===== config.mk =====
export PLATFORM = ihp-sg13g2
export DESIGN_NAME = lab1_button_debouncer
export DESIGN_NICKNAME = d
export VERILOG_FILES = /design/src/rtl/lab1_debounce_pkg.sv /design/src/rtl/lab1_debounce_channel.sv /design/src/rtl/lab1_button_debouncer.sv
export SDC_FILE = /design/constraint.sdc
export NUM_CORES = 1
export LEC_CHECK = 0
export BUFFER_PORTS_ARGS = -buffer_cell sg13g2_buf_2
export CORE_ASPECT_RATIO = 1.75
export CORE_MARGIN = 20
export CORE_UTILIZATION = 45
export DETAILED_ROUTE_END_ITERATION = 12
export GPL_ROUTABILITY_DRIVEN = 0
export PLACE_DENSITY = 0.6
export SYNTH_ARGS = -nofsm -noshare
export SYNTH_HDL_FRONTEND = slang
export SYNTH_HIERARCHICAL = 1
export SYNTH_SLANG_ARGS = --single-unit

===== constraint.sdc =====
create_clock -name clk -period 1.9 [get_ports clk]
set_input_delay 0.095 -clock clk [delete_from_list [all_inputs] [get_ports clk]]
set_output_delay 0.095 -clock clk [all_outputs]
set_load 0.005 [all_outputs]

===== src/rtl/lab1_debounce_pkg.sv =====
// Shared types and helpers for the lab1 push-button debouncer.
// Consumed by lab1_debounce_channel and lab1_button_debouncer.
package lab1_debounce_pkg;

   typedef enum logic [1:0] {
      IDLE_REL   = 2'd0,
      CAND_PRESS = 2'd1,
      HELD       = 2'd2,
      CAND_REL   = 2'd3
   } db_state_t;

   localparam int DEFAULT_STABLE_CYCLES = 1_000_000;

   // Counter must be able to hold STABLE_CYCLES itself, hence the +1.
   function automatic int cnt_width(input int stable);
      return $clog2(stable + 1);
   endfunction

endpackage


===== src/rtl/lab1_debounce_channel.sv =====
// One debouncer channel: two-flop synchroniser, stability counter and FSM.
// Press/release strobe registers exist only when DEBOUNCE_PULSE_EN is defined.
module lab1_debounce_channel
   import lab1_debounce_pkg::*;
#(
   parameter int STABLE_CYCLES = DEFAULT_STABLE_CYCLES,
   parameter bit ACTIVE_LOW    = 1'b1
) (
   input  logic clk,
   input  logic reset,
   input  logic button_raw,
   output logic button_db,
   output logic press_pulse,
   output logic release_pulse
);

   localparam int               CNT_W   = cnt_width(STABLE_CYCLES);
   localparam logic [CNT_W-1:0] CNT_MAX = CNT_W'(STABLE_CYCLES);
   localparam logic [CNT_W-1:0] CNT_ONE = CNT_W'(1);

   logic             sync1;
   logic             sync2;
   logic [CNT_W-1:0] count;
   db_state_t        state;

   always_ff @(posedge clk) begin
      if (reset) begin
         sync1 <= 1'b0;
         sync2 <= 1'b0;
      end else begin
         sync1 <= button_raw ^ ACTIVE_LOW;
         sync2 <= sync1;
      end
   end

`ifdef DEBOUNCE_PULSE_EN
   logic press_q;
   logic release_q;
`endif

   // A candidate state is only left towards the new level once the counter
   // has reached STABLE_CYCLES and the sample still agrees; any disagreeing
   // sample drops straight back to the settled state with the count cleared.
   always_ff @(posedge clk) begin
      if (reset) begin
         state     <= IDLE_REL;
         count     <= '0;
         button_db <= 1'b0;
`ifdef DEBOUNCE_PULSE_EN
         press_q   <= 1'b0;
         release_q <= 1'b0;
`endif
      end else begin
`ifdef DEBOUNCE_PULSE_EN
         press_q   <= 1'b0;
         release_q <= 1'b0;
`endif
         case (state)
            IDLE_REL: begin
               if (sync2) begin
                  state <= CAND_PRESS;
                  count <= CNT_ONE;
               end else begin
                  count <= '0;
               end
            end
            CAND_PRESS: begin
               if (!sync2) begin
                  state <= IDLE_REL;
                  count <= '0;
               end else if (count == CNT_MAX) begin
                  state     <= HELD;
                  button_db <= 1'b1;
                  count     <= '0;
`ifdef DEBOUNCE_PULSE_EN
                  press_q   <= 1'b1;
`endif
               end else begin
                  count <= count + CNT_ONE;
               end
            end
            HELD: begin
               if (!sync2) begin
                  state <= CAND_REL;
                  count <= CNT_ONE;
               end else begin
                  count <= '0;
               end
            end
            CAND_REL: begin
               if (sync2) begin
                  state <= HELD;
                  count <= '0;
               end else if (count == CNT_MAX) begin
                  state     <= IDLE_REL;
                  button_db <= 1'b0;
                  count     <= '0;
`ifdef DEBOUNCE_PULSE_EN
                  release_q <= 1'b1;
`endif
               end else begin
                  count <= count + CNT_ONE;
               end
            end
            default: begin
               state     <= IDLE_REL;
               count     <= '0;
               button_db <= 1'b0;
            end
         endcase
      end
   end

`ifdef DEBOUNCE_PULSE_EN
   assign press_pulse   = press_q;
   assign release_pulse = release_q;
`else
   assign press_pulse   = 1'b0;
   assign release_pulse = 1'b0;
`endif

endmodule


===== src/rtl/lab1_button_debouncer.sv =====
// WIDTH-channel button debouncer feeding the button PIO in_port.
// Strobe outputs are live only when DEBOUNCE_PULSE_EN is defined, else tied to 0.
module lab1_button_debouncer
   import lab1_debounce_pkg::*;
#(
   parameter int WIDTH         = 5,
   parameter int STABLE_CYCLES = DEFAULT_STABLE_CYCLES,
   parameter bit ACTIVE_LOW    = 1'b1
) (
   input  logic             clk,
   input  logic             reset,
   input  logic [WIDTH-1:0] buttons_raw,
   output logic [WIDTH-1:0] buttons_db,
   output logic [WIDTH-1:0] press_pulse,
   output logic [WIDTH-1:0] release_pulse
);

   for (genvar i = 0; i < WIDTH; i++) begin : g_chan
      lab1_debounce_channel #(
         .STABLE_CYCLES (STABLE_CYCLES),
         .ACTIVE_LOW    (ACTIVE_LOW)
      ) u_chan (
         .clk           (clk),
         .reset         (reset),
         .button_raw    (buttons_raw[i]),
         .button_db     (buttons_db[i]),
         .press_pulse   (press_pulse[i]),
         .release_pulse (release_pulse[i])
      );
   end

endmodule


; ---- Yosys cells after proc, flatten, opt, wreduce, memory -nomap -nowiden
; Cells that the tools add are included.
[classes]
n_addsub = 5
n_eq_ne = 60
n_mux = 90
n_bitwise = 5
n_reduce_logical = 20
[op_table]
columns = operator, count
row1 = one-hot mux 20 bit (4 select lines), 5
row2 = 2-to-1 mux 20 bit, 15
row3 = adder 20 x 1 -> 20 bit (second input constant), 5
row4 = equality test 20 bit (second input constant), 5
row5 = 2-to-1 mux 2 bit, 30
row6 = != test 2 x 1 -> 1 bit (second input constant), 20
row7 = one-hot mux 2 bit (4 select lines), 5
row8 = 2-to-1 mux 1 bit, 30
row9 = AND reduction 5 bit, 5
row10 = equality test 2 bit (second input constant), 10
row11 = != test 2 bit (second input constant), 10
row12 = AND reduction 4 bit, 5
row13 = != test 3 x 1 -> 1 bit (second input constant), 5
row14 = != test 3 bit (second input constant), 5
row15 = equality test 2 x 1 -> 1 bit (second input constant), 5
row16 = logical NOT 2 bit, 5
row17 = one-hot mux 1 bit (2 select lines), 5
row18 = nonzero test 2 bit, 5
row19 = NOT 1 bit, 5
[word_totals]
ff_bits = 125
out_inout_bits = 15
elab_cells = 205

; ---- Longest topological paths before layout
; Gate-level depths: netlist of the first run.
[logic_depth]
depth_word = 4
mapped_depth = 6
ltp_nobuf = 5

; ---- By module
; Netlist of the first run, hierarchy kept.
[by_module_without_submodules]
columns = mod, instances, cells_each, area_per_inst_um2, seq_area_each_um2
row1 = lab1_debounce_channel at g_chan[0].u_chan ..., 4, 129, 2239.0, 1224.7
row2 = lab1_debounce_channel at g_chan[4].u_chan, 1, 126, 2226.3, 1224.7

; ---- Least setup slack after synthesis of the first run
; No wires, ideal clock.
[synth_timing]
path_kind = reg-to-reg
start = register g_chan[4].u_chan.count[1]
end = register g_chan[4].u_chan.count[17]
setup_time_ps = 124
arrival_ps = 1102
required_ps = 1776
setup_slack_ps = 675
path_stages_with_launch = 6
n_path_buf = 0
period_less_slack_ps = 1225
cell_sequence = dfrbpq_1 > nand4_1 > nor4_2 > nand4_1 > xor2_1 > nor2_1
[synth_between]
elab_chain_cells = 4
word_cells_on_any_way = 6
cone_classes = add/sub: 1 / eq/ne: 1 / mux: 4
[synth_rtl]
columns = element, line
row1 = start: declaration, lab1_debounce_channel.sv:23  ; logic [CNT_W-1:0] count;
row2 = start signal: assignment, lab1_debounce_channel.sv:79  ; count <= count + CNT_ONE;
row3 = start signal: assignment, lab1_debounce_channel.sv:102  ; count <= count + CNT_ONE;
row4 = adder 20 x 1 -> 20 bit or equality test 20 bit (tied branches), n/a
row5 = 2-to-1 mux 20 bit *, "lab1_debounce_channel.sv:71, lab1_debounce_channel.sv:94"
row6 = 2-to-1 mux 20 bit (on tied branches), "lab1_debounce_channel.sv:91, lab1_debounce_channel.sv:68"
row7 = one-hot mux 20 bit (4 select lines) *, lab1_debounce_channel.sv:58  ; case (state)
; Every way passes the cells marked *; elsewhere a longest branch is shown, timed or not.
; A chain may end at the register's enable or synchronous reset.

; ---- Worst setup path after layout of the first run
[layout_timing]
start = register g_chan[3].u_chan.count[0]
end = register g_chan[3].u_chan.count[18]
[layout_between]
elab_chain_cells = 4
word_cells_on_any_way = 6
cone_classes = add/sub: 1 / eq/ne: 1 / mux: 4
[layout_rtl]
columns = element, line
row1 = start: declaration, lab1_debounce_channel.sv:23
row2 = start signal: assignment, lab1_debounce_channel.sv:79
row3 = start signal: assignment, lab1_debounce_channel.sv:102
row4 = adder 20 x 1 -> 20 bit or equality test 20 bit (tied branches), n/a
row5 = 2-to-1 mux 20 bit *, "lab1_debounce_channel.sv:71, lab1_debounce_channel.sv:94"
row6 = 2-to-1 mux 20 bit (on tied branches), "lab1_debounce_channel.sv:91, lab1_debounce_channel.sv:68"
row7 = one-hot mux 20 bit (4 select lines) *, lab1_debounce_channel.sv:58
; Marked as above.

==> results of run 1 <==
[final cells by class]
cell class / count / area (µm²) / area share
clock buffers: 49 / 1500 / 0.109
clock inverters: 3 / 16.3 / 0.00118
inverters: 31 / 169 / 0.0122
multi-input cells: 457 / 4680 / 0.339
flip-flops and latches: 125 / 6120 / 0.444
tie cells: 135 / 980 / 0.0710
repair buffers: 32 / 334 / 0.0242
[power groups by stage]
stage / Sequential (mW) / Combinational [mW] / Clock [mW]
finish: 3.61 / 0.0886 / 3.45
global route: 3.61 / 0.104 / 3.64
CTS: 3.61 / 0.0839 / 3.51
detailed placement: 3.64 / 0.0727 / 0
global placement: 3.64 / 0.0709 / 0
floorplan: 3.63 / 0.0539 / 0
[metrics by stage]
step                      utilization  setup slack, ns
after floorplan                     -            0.675
after global placement          0.502            0.473
after detailed placement        0.502            0.452
after CTS                       0.570            0.443
after global routing            0.570            0.292
final                           0.570            0.455
[flip-flops by register name, indices dropped and copies added (netlist names)]
signal and cells:
g_chan.u_chan/count 100, g_chan.u_chan/state 10, g_chan.u_chan/button_db 5, g_chan.u_chan/sync1 5, g_chan.u_chan/sync2 5
[kinds of logic after synthesis]
| kind of cell | synth area share |
|---|---|
| compound gates | 0.0235 |
| xor+xnor | 0.117 |
| buf+inv | 0.0274 |
| flops | 0.548 |
| mux | 0.00974 |
| other cells | 0.00649 |
| simple gates | 0.268 |
[worst min-delay path, stage by stage]
cell and delay, ns:
sg13g2_dlygate4sd3_1 0.34, sg13g2_buf_2 0.07, sg13g2_nor2_1 0.03
[layer usage]
metal   share of wire  track usage
Metal5         0.0011            0
Metal4          0.017            0
Metal3           0.36       0.0748
Metal2           0.62        0.166
[cells in the final DEF (no fill, tap or decap), drive strengths merged, types with 6 or more instances in the layout]
| cell type | synthesis | final |
|---|---|---|
| nand4 | 47 | 47 |
| nor4 | 25 | 25 |
| xnor2 | 39 | 39 |
| and2 | 20 | 20 |
| buf | 19 | 72 |
| nand3 | 31 | 31 |
| o21ai | 14 | 14 |
| mux2 | 6 | 6 |
| tielo | 5 | 10 |
| tiehi | 5 | 125 |
| nor2b | 14 | 14 |
| nor2 | 112 | 112 |
| dlygate4sd3 | 0 | 9 |
| nand2b | 18 | 18 |
| xor2 | 51 | 51 |
| a21oi | 15 | 15 |
| dfrbpq | 125 | 125 |
| or2 | 8 | 8 |
| nor3 | 9 | 9 |
| nand2 | 40 | 40 |
| inv | 31 | 34 |
[path summary, 6_finish.rpt]
kind / startpoint / endpoint / slack, ns / cells past startpoint
max: g_chan[3].u_chan/count[0]$_SDFF_PP0_ / g_chan[3].u_chan/count[18]$_SDFF_PP0_ / 0.46 / 5
min: buttons_raw[1] / g_chan[1].u_chan/sync1$_SDFF_PP0_ / 0.21 / 3
max reg2reg: g_chan[3].u_chan/count[0]$_SDFF_PP0_ / g_chan[3].u_chan/count[18]$_SDFF_PP0_ / 0.46 / 5
min reg2reg: g_chan[1].u_chan/sync1$_SDFF_PP0_ / g_chan[1].u_chan/sync2$_SDFF_PP0_ / 0.25 / 1
==> results.txt, run 1 <==
The run finished, with violations left. The checks that failed: max-fanout violations. The total routed wire length on the Metal2 layer came out at 9870 µm. The library cell appearing most often on the critical path was sg13g2_nand4_1.

The maximum clock rate is 0.692 GHz. Part of the Yosys area used for sequential elements: 0.548. The finished layout holds 832 standard cells, fillers aside. By area the synthesized netlist is led by sg13g2_dfrbpq_1, sg13g2_xor2_1, sg13g2_nor2_1. The floorplan step defined a core boundary enclosing 24200 µm². The max-cap check violation count came out at 0. For this design the top-level I/O count stands at 22. The number of routed nets with antenna violations is 0. The area of all placed cells without fillers was 13800 µm². IR analysis of the VDD net gives a maximum drop of 0.00784 V. The first global-routing pass estimated 26900 µm of wire. In this run the cell area measured after placement is 12100 µm². Once the clock tree was built, the setup fixing pass inserted 0 buffers. The library cell with the largest summed area after synthesis is sg13g2_dfrbpq_1.

In the synthesized netlist the dominant register cell turns out to be sg13g2_dfrbpq_1. The number of buffers added on ports was 11. The number of vias after detailed routing was 4469; the placed instance count was 771. The tools report the HPWL after detailed placement as 11700 µm.

The run gives 11200 µm² as the netlist area before placement. The detailed router finished its first iteration with 208 violations. Counting along the longest clock path gives a buffer depth of 3.

For the final database, setup skew stands at 0.00893 ns. The power dissipated by switching net loads was 1.02 mW. The final global-route overflow total is 0, and the number of synthesized register bits is 125. Synthesized netlist cell count: 642. Clock latency on the worst-skew pair, taken at its later pin, is 0.36 ns. In this run, post-CTS repair resized a total of 0 instances.

Initial core utilization: 0.462. The total track usage was 0.0572; the max-fanout violation count was 1. Total number of placement rows: 54.

Number of hold violations in the final report: 0. Data on the critical path arrives at its endpoint at 1.68 ns. The actual slew at the worst max-slew pin was 0.414 ns. The clock drives 125 sinks. The die covers 39600 µm².

Summed over all failing endpoints, the final setup total negative slack is 0 ns. The root buffer cell chosen for the clock tree is sg13g2_buf_8. The total power came out at 7.15 mW. The die is 159 µm wide. Setup violations remaining at the end of the flow were counted as 0. The via count of the first global-routing pass is 4620, and the maximum single-stage delay on the critical path is 0.38 ns. The first detailed-routing pass ran for 4 iterations. After clock tree synthesis, the clock-pin slew on the worst setup and hold paths is 0.02 ns.

The normalized max-slew margin is 0.835, and the remaining routing DRC violations is 0. After filler insertion, the fill cell instance count of the layout stands at 1305. STA classifies the critical path endpoint as a flop.

The average detailed-routed wire length per instance was 19.1 µm. The power density over the cells was 518 nW/µm². Setup repair after global routing left no endpoint under its margin. sg13g2_dfrbpq_1 is the most common cell in the netlist. Together, buffers and inverters on the worst path number 0. The portion of total power attributed to combinational logic was 0.012. Tap insertion was completed with 0 tapcells. The run gives 15900 µm as the total wirelength of the detailed-routed design. The synthesized area per cell was 17.4 µm²; the detailed-routed wire length on Metal3 was 5730 µm. Among all stages on the critical path, the largest delay is contributed by sg13g2_nor4_2. The net count of the finished layout is 838.

The worst path needs 1.44 ns of the cycle, external delays included. The min-delay analysis places its worst path in the category input pin to flop. In the routed layout, each cell is associated on average with a via count of 5.37. Summed over all cells, the static leakage comes to 722 nW. The kind of cell adding the most delay to the critical path was simple AND/OR/NAND/NOR gates.

The internal portion of total power is 6.12 mW, and the final hold slack is 0.207 ns. Walking the worst path, the cells encountered are nand4_1 > nor4_2 > nand4_1 > xor2_1 > nor2_2. 0 antenna diodes ended up in the layout. The tools report the clock share of power as 0.483.

Number of pins exceeding their max-slew limit in the final report: 0. The routed design uses 276 µm of Metal4 wire. TritonCTS built the clock tree. Along the worst path, the maximum fanout reaches 7. The total of hold buffers inserted after clock tree synthesis was 9; the total clock buffers created by CTS was 49.

The number of antenna violations at the first check in global routing came out at 0. By count the netlist is led by sg13g2_dfrbpq_1, sg13g2_nor2_1, sg13g2_xor2_1. The worst setup path is of the flop to flop kind. The fraction of final layout cells with drive strength greater than 1 was 0.0938; the floorplan die height was 249 µm. From synthesis to final layout, the design area changed by 23.5%. The area fraction of the dominant cell type after synthesis came out at 0.548. The tools report the startpoint kind of the worst setup timing path as a flop.

STA puts the critical path data required time at 2.14 ns. The number of different library cells used by synthesis comes to 25. The part of the total power dissipated in sequential elements was 0.505. The total number of yosys warnings is 8, and the switching fraction of total power is 0.143. The share of the clock period used by the worst path was 0.760; the number of H-tree levels was 5. The largest net degree at the start of global routing was 17.
Power figures use the tool's default switching activity.
==> inputs of run 2 (changes only) <==
Settings changed: PLACE_DENSITY 0.6 to 0.63.
Clock period 1.9 ns to 1.15 ns, I/O delays scaled along.
==> results.txt, run 2 (synthesis gave the netlist of run 1 again) <==
The run finished, with violations left. The final reports fail on max-fanout violations, negative setup slack. The run gives 0.0177 ns as the final setup skew.

After floorplanning, the core was sized to cover 24200 µm². TritonCTS built the clock tree. In this run the remaining antenna-violating nets after routing total 0. The tools report the normalized max-slew margin as 0.905. Area after detailed placement: 12900 µm². Data on the critical path is required at its endpoint by 1.39 ns. The run gives 5 as the number of H-tree levels.

The critical path goes through nor4_1 > nand4_1 > buf_2 > nor4_2 > mux2_1 > a21oi_1. The number of hold violations in the final report was 0; the total track usage was 0.0661. The largest fanout of any net on the critical path came out at 3. Tap cell count: 0. In the layout the commonest cells are sg13g2_tiehi, sg13g2_buf_1, sg13g2_dfrbpq_1. The logs give 0 for the final global-route overflow total and 0.014 for the portion of total power attributed to combinational logic.

The part of the total power dissipated in sequential elements is 0.499, and the share of the clock period used by the worst path is 1.03. The most frequent standard cell in the layout excluding fill and tap cells was sg13g2_tiehi. The actual slew at the worst max-slew pin was 0.238 ns; the internal portion of total power was 10.2 mW.

The boundary pin count is 22, and the data arrival time of the worst path is 1.43 ns. The time the worst path needs with I/O delays and setup is 1.19 ns, and the floorplan die height is 249 µm. The fraction of final layout cells with drive strength greater than 1 is 0.203. The max-fanout violation count is 1.

In the final design database the tool counted 976 nets. Worst min-delay path category: input pin to flop. The initial core utilization is 0.462.

The number of endpoints failing setup at the final stage is 17. In the final layout, the registers with the most flip-flops are g_chan.u_chan/count x100, g_chan.u_chan/state x10. The setup path with the least slack is of type flop to flop. For the largest net degree at the start of global routing, the log shows 17. The logs give 0 for the number of pins exceeding their max-slew limit in the final report and 49 for the total clock buffers created by CTS. The number of flip-flops under the largest register name was 100.

Clock-pin slew was measured on the worst setup and hold paths at 0.02 ns. The run gives 0 as the number of antenna violations at the first check in global routing. Cell at the root of the clock tree: sg13g2_buf_8. The clock sink count came out at 125. The static leakage is 640 nW, and the final setup slack of the worst path is -0.0369 ns.

Summed over all nets, the half-perimeter wirelength after detailed placement is 13300 µm. For the clock latency reported for the late side of the worst-skew pair, the log shows 0.37 ns. From synthesis to final layout, the design area changed by 37.9%. The switching fraction of total power was 0.147; the max-cap check violation count was 0.

The die is 159 µm wide. The power dissipated by switching net loads is 1.75 mW. The logs give 4988 for the via count of the first global-routing pass and -0.04 ns for the minimum setup slack among reg-to-reg paths. For the clock share of power, the log shows 0.488. For this run, the top clock speed supported by timing is 0.842 GHz. The die covers 39600 µm². The total buffers and inverters traversed by the critical path is 1. The number of buffers added on ports was 11; the number of diodes added for antenna fixing was 0. Dividing the detail-routed via count by the number of cells gives 5.16. The tools report the maximum count of clock buffers along a single path as 3. Counting flops per register, the top entry is g_chan.u_chan/count.

Power spread over the standard cell area amounts to 776 nW/µm². Number of DRC markers in iteration 0: 233. The kind of cell adding the most delay to the critical path is simple AND/OR/NAND/NOR gates. The worst-case IR drop observed on VDD is 0.00929 V.

The total number of placement rows was 54. In the routed design, unresolved DRC markers number 0. For the number of vias after detailed routing, the log shows 5042. The tightest hold path in the finished design has a slack of 0.167 ns. After detailed routing, the average wire length per cell comes to 19.6 µm. On the worst path, the slowest cell contributes a delay of 0.20 ns. STA classifies the critical path endpoint as a flop. Setup repair after global routing could not meet its margin everywhere. The first global-routing pass estimated 30700 µm of wire.

After routing the design area is 15400 µm². Summed over all layers, the routed wires come to 19200 µm. The tools report the startpoint kind of the worst setup timing path as a flop. The number of detailed-routing iterations run before antenna repair came out at 5. On the critical path, the stage with the largest delay is an instance of sg13g2_mux2_1.
## run 2: tightest hold or removal path, delay by kind of cell
kind / cells / cell delay, ns
simple gates: 1 / 0.03
buf+inv: 2 / 0.41
## run 2: path summary, 6_finish.rpt
kind,depth (start not counted),start,to
worst max-delay path,6,g_chan[0].u_chan/count[5]$_SDFF_PP0_,g_chan[0].u_chan/button_db$_SDFFE_PP0P_
worst min-delay path,3,buttons_raw[3],g_chan[3].u_chan/sync1$_SDFF_PP0_
worst min register to register,1,g_chan[2].u_chan/sync1$_SDFF_PP0_,g_chan[2].u_chan/sync2$_SDFF_PP0_
worst max register to register,6,g_chan[0].u_chan/count[5]$_SDFF_PP0_,g_chan[0].u_chan/button_db$_SDFFE_PP0P_
## run 2: routing by layer
layer / GRT usage / vias up / wire, µm
Metal4: 0 / 2 / 369
Metal2: 0.206 / 2186 / 12900
Metal3: 0.0756 / 82 / 5910
Metal5: 0 / - / 1
Metal1: - / 2772 / -
## run 2: final cells by class
class | instances | area (µm²)
fill | 1217 | 8790
sequential | 125 | 6160
multi-input combinational | 457 | 5030
clock buffer | 57 | 1560
timing repair buffer | 170 | 1490
tie | 135 | 980
inverter | 31 | 169
clock inverter | 3 | 16.3
## run 2: repair_timing
action / in CTS / in global routing
endpoints found under the setup margin: 54 / 86
gates resized for setup: 25 / 59
setup buffers: 18 / 28
hold buffers: 8 / 0
pin swaps: 19 / 61
endpoints found under the hold margin: 12 / 0
## run 2: power groups by stage
| stage | Combinational (mW) | Sequential, mW | Clock, mW |
|---|---|---|---|
| 2_1_floorplan | 0.0892 | 6.00 | 0 |
| 3_3_place_gp | 0.129 | 6.01 | 0 |
| 3_5_place_dp | 0.131 | 6.01 | 0 |
| 4_1_cts | 0.149 | 5.96 | 5.92 |
| 5_1_grt | 0.189 | 5.97 | 6.15 |
| 6_report | 0.164 | 5.97 | 5.83 |
## run 2: through the flow
step                      total power [mW]  TNS, ns   util  instances  worst slack (ns)
after global routing                  12.3    -3.94  0.637        978            -0.142
after detailed placement              6.14    -1.93  0.534        866            -0.118
final                                 12.0   -0.332  0.637        978           -0.0369
after global placement                6.14   -0.708  0.534        866           -0.0774
after floorplan                       6.09   -0.177      -        767           -0.0203
after CTS                             12.0   -0.227  0.618        952           -0.0492
==> inputs of run 3 (changes only) <==
Settings changed: ABC_AREA from default to 1, GPL_ROUTABILITY_DRIVEN 0 to 1, RECOVER_POWER from default to 100.
==> results.txt, run 3 <==
The run finished, with violations left. The final reports fail on max-fanout violations, negative setup slack. The cell that appears most often on the critical path is sg13g2_nor3_2.

The tools report the number of vias after detailed routing as 5476. Leaving out fill and tap cells, the most frequent cell in the layout is sg13g2_buf_1. The tools report the utilization of the core after routing as 0.671. For the netlist area before placement, the log shows 10800 µm².

The logs give 0 for the number of hold violations in the final report and 954 for the placed instance count. The normalized max-slew margin was 0.905. CTS built an H-tree with a depth of 5. The area of all placed cells without fillers is 15700 µm², and the number of flip-flops under the largest register name is 100. Counting the buffers created by CTS gives 49. Library cell with the largest summed area after synthesis: sg13g2_dfrbpq_1.

The launching point of the worst reg2reg path is g_chan[4].u_chan/count[1]$_SDFF_PP0_. In this run the most critical hold path is launched from buttons_raw[0]. The cell at the root of the clock tree was sg13g2_buf_8. The static leakage is 574 nW. Measured along the x axis, the die boundary spans 157 µm. By count the netlist is led by sg13g2_nor2_1, sg13g2_dfrbpq_1, sg13g2_inv_1. Entering global routing, the biggest net connects 17 pins. For the pin with the worst max-slew slack, the measured transition is 0.239 ns. The maximum count of clock buffers along a single path was 3; the cell depth of the worst min-delay path was 3. For this design the ratio of total power to cell area is 756 nW/µm². In the synthesized netlist, the number of instances is 690. The most instantiated library cell after synthesis was sg13g2_nor2_1.

For the total track usage, the log shows 0.0694. Metal4 layer usage reported by global route: 0.00172. The highest-utilization routing layer at the global route stage was Metal2. After synthesis, the cell types taking the most area are sg13g2_dfrbpq_1, sg13g2_nor2_1, sg13g2_nor3_1. The min-delay analysis places its worst path in the category input pin to flop. The first global-routing pass estimated 31600 µm of wire.

The area fraction of the dominant cell type after synthesis was 0.566; the clock share of power was 0.489. Traced cell by cell, the critical path runs through nand2_2 > nor3_2 > nand4_1 > nor3_2 > nand3_1 > nor3_2 > nand3_1 > nor3_2 > buf_1 > o21ai_1 > nor2_1. Floorplan die height: 245 µm.

Nature of the critical path endpoint: a flop. The number of pins exceeding their max-slew limit in the final report came out at 0. The total wirelength of the detailed-routed design came out at 20000 µm.

The endpoint identified for the worst register-to-register timing path is g_chan[4].u_chan/count[17]$_SDFF_PP0_. Core box area: 23400 µm². On the final layout, the worst hold slack is 0.180 ns. In this run the tool buffered the top-level ports with 11 buffer cells.

The logs give 1071 for the post-layout net count and 10.1 mW for the internal portion of total power. The start-to-end type of the worst setup path was flop to flop. Global-route track usage on Metal2: 0.210.

The fraction of final layout cells with drive strength greater than 1 is 0.274, and the maximum single-stage delay on the critical path is 0.20 ns. The first TritonRoute pass finished after 4 iterations. The detailed router put a total of 12800 µm of wire on Metal2.

The share of the clock period used by the worst path is 1.43. The worst register-to-register path has a setup slack of -0.50 ns. Maximum clock rate: 0.607 GHz. STA classifies the critical path startpoint as a flop.

At the placement stage, the worst setup path has a slack of -0.355 ns. The number of antenna violations at the first check in global routing was 0. Slowest stage cell on the critical path: sg13g2_nand4_1. The logs give 1.74 mW for the power dissipated by switching net loads and 60 for the number of endpoints failing setup at the final stage. The floorplan has 53 rows. 0 antenna diodes ended up in the layout. For the final database, setup skew stands at 0.00832 ns. The initial core utilization was 0.463.

In the routed design, unresolved DRC markers number 0. At the worst endpoint, the required time is 1.39 ns. The HPWL after detailed placement is 13300 µm.

The dominant register cell in the synthesized netlist was sg13g2_dfrbpq_1. The routed length on Metal4 was 1000 µm; the worst IR drop on VDD was 0.0162 V. The run gives 1 as the max-fanout violation count. The largest registers in the layout are g_chan.u_chan/count x100, g_chan.u_chan/state x10. The clock sink count came out at 125. The clock latency reported for the late side of the worst-skew pair is 0.36 ns, and the number of DRC markers in iteration 0 is 307.

The part of the Yosys area used for sequential elements came out at 0.566. The top cell types in the final layout, fill and taps aside, are sg13g2_buf_1, sg13g2_tiehi, sg13g2_dfrbpq_1. Across the run, the number of max-cap violations was 0. Compared with the post-synthesis result, the final layout area differs by 45.1%. The via density per instance was 5.13; the placer congestion estimate was 0.492. In this run the worst path has a maximum fanout of 5. The data arrival time of the worst path is 1.89 ns. The run gives 0.0794 as the Metal3 track demand over resource. The number of fill cells is 1158.

Summing internal, switching and leakage power gives 11.9 mW. The Yosys step of the flow raised 8 warnings. Ranked by flip-flop count, first place goes to g_chan.u_chan/count.

The tools report the number of routed nets with antenna violations as 0. In the detailed route, the total length drawn on Metal3 is 6120 µm. The portion of total power attributed to combinational logic came out at 0.011. Setup repair after global routing could not meet its margin everywhere. After detailed routing, the average wire length per cell comes to 18.7 µm.

The number of synthesized register bits came out at 125. The part of the total power dissipated in sequential elements came out at 0.500. The area after detailed placement was 12800 µm². During I/O placement, the number of pins put on the boundary was 22.

The logs give 0 for the final global-route overflow total and 0 for the tap cell count. The synthesized area per cell works out to 15.7 µm². Counting I/O delays and the setup requirement, the final critical path takes 1.65 ns.

Once layout is complete, the cells apart from fillers number 1068. The switching fraction of total power is 0.147, and the total negative setup slack is -13.46 ns. The unique cell type count in the Yosys netlist was 27; the final setup slack of the worst path was -0.497 ns. For hold timing, the worst endpoint is g_chan[0].u_chan/sync1$_SDFF_PP0_. TritonCTS built the clock tree. The logic depth of the worst register-to-register path is 11, and the area enclosed by the die boundary is 38500 µm². The clock slew seen by the registers of the worst setup and hold paths is 0.02 ns, and the via count of the first global-routing pass is 5319.
run 3: cell types whose count changed in the layout (fill, tap and decap cells not counted), moves of 11 or more:
cell             change
sg13g2_and2_1       -12
sg13g2_buf_1        +44
sg13g2_inv_1        +45
sg13g2_inv_2        +27
sg13g2_nand2b_1     -13
sg13g2_nand4_1      -30
sg13g2_nor2_2       +23
sg13g2_nor3_1       +48
sg13g2_nor3_2       +52
sg13g2_nor4_2       -14
sg13g2_o21ai_1      -11
sg13g2_xnor2_1      -34
sg13g2_xor2_1       -46
run 3: critical path, delay by kind of cell, from the launching register on:
kind	cells	cell delay, ns
buffers and inverters	1	0.13
AO/OA/AOI/OAI	1	0.06
AND/OR/NAND/NOR	9	1.17
flip-flops	1	0.18
run 3: power groups by stage:
stage | Clock, mW | Combinational (mW) | Sequential, mW
after global placement | 0 | 0.0959 | 5.97
after detailed placement | 0 | 0.0974 | 5.98
after global routing | 6.08 | 0.144 | 5.93
after CTS | 5.86 | 0.116 | 5.93
after floorplan | 0 | 0.0718 | 5.97
final | 5.80 | 0.126 | 5.93
run 3: how the worst max path moves through the flow:
stage | startpoint | end | slack [ns]
2_1_floorplan | g_chan[4].u_chan/count[1]$_SDFF_PP0_ | g_chan[4].u_chan/count[18]$_SDFF_PP0_ | -0.38
3_3_place_gp | g_chan[4].u_chan/count[1]$_SDFF_PP0_ | g_chan[4].u_chan/count[18]$_SDFF_PP0_ | -0.32
3_5_place_dp | g_chan[4].u_chan/count[1]$_SDFF_PP0_ | g_chan[4].u_chan/count[19]$_SDFF_PP0_ | -0.36
4_1_cts | g_chan[4].u_chan/count[1]$_SDFF_PP0_ | g_chan[4].u_chan/count[19]$_SDFF_PP0_ | -0.34
5_1_grt | g_chan[4].u_chan/count[1]$_SDFF_PP0_ | g_chan[4].u_chan/count[17]$_SDFF_PP0_ | -0.60
6_report | g_chan[4].u_chan/count[1]$_SDFF_PP0_ | g_chan[4].u_chan/count[17]$_SDFF_PP0_ | -0.50
run 3: area by class of cell:
class                   instances  area, µm²  area share
multi-input cells             428       4480       0.286
tie cells                     135        980      0.0625
clock buffers                  52       1530      0.0973
clock inverters                 3       16.3     0.00104
flip-flops and latches        125       6150       0.392
inverters                     108        664      0.0423
repair buffers                217       1860       0.119
run 3: per-layer routing:
layer	vias to the layer above	part of all wire
Metal5	-	0
Metal4	0	0.050
Metal3	155	0.31
Metal2	2386	0.64
Metal1	2935	-
run 3: kinds of logic after synthesis:
kind of cell / share of synthesized area
other: 0.00671
XOR/XNOR: 0.0134
AO/OA/AOI/OAI: 0.0171
AND/OR/NAND/NOR: 0.329
flip-flops: 0.566
buffers and inverters: 0.0678
run 3: repair_timing:
| item | CTS | global route |
|---|---|---|
| gates cloned | 0 | 0 |
| pin swaps | 45 | 60 |
| hold buffers | 6 | 0 |
| setup buffers | 86 | 33 |
| setup endpoints to repair | 70 | 85 |
| resized for setup | 98 | 122 |
| hold endpoints to repair | 11 | 0 |
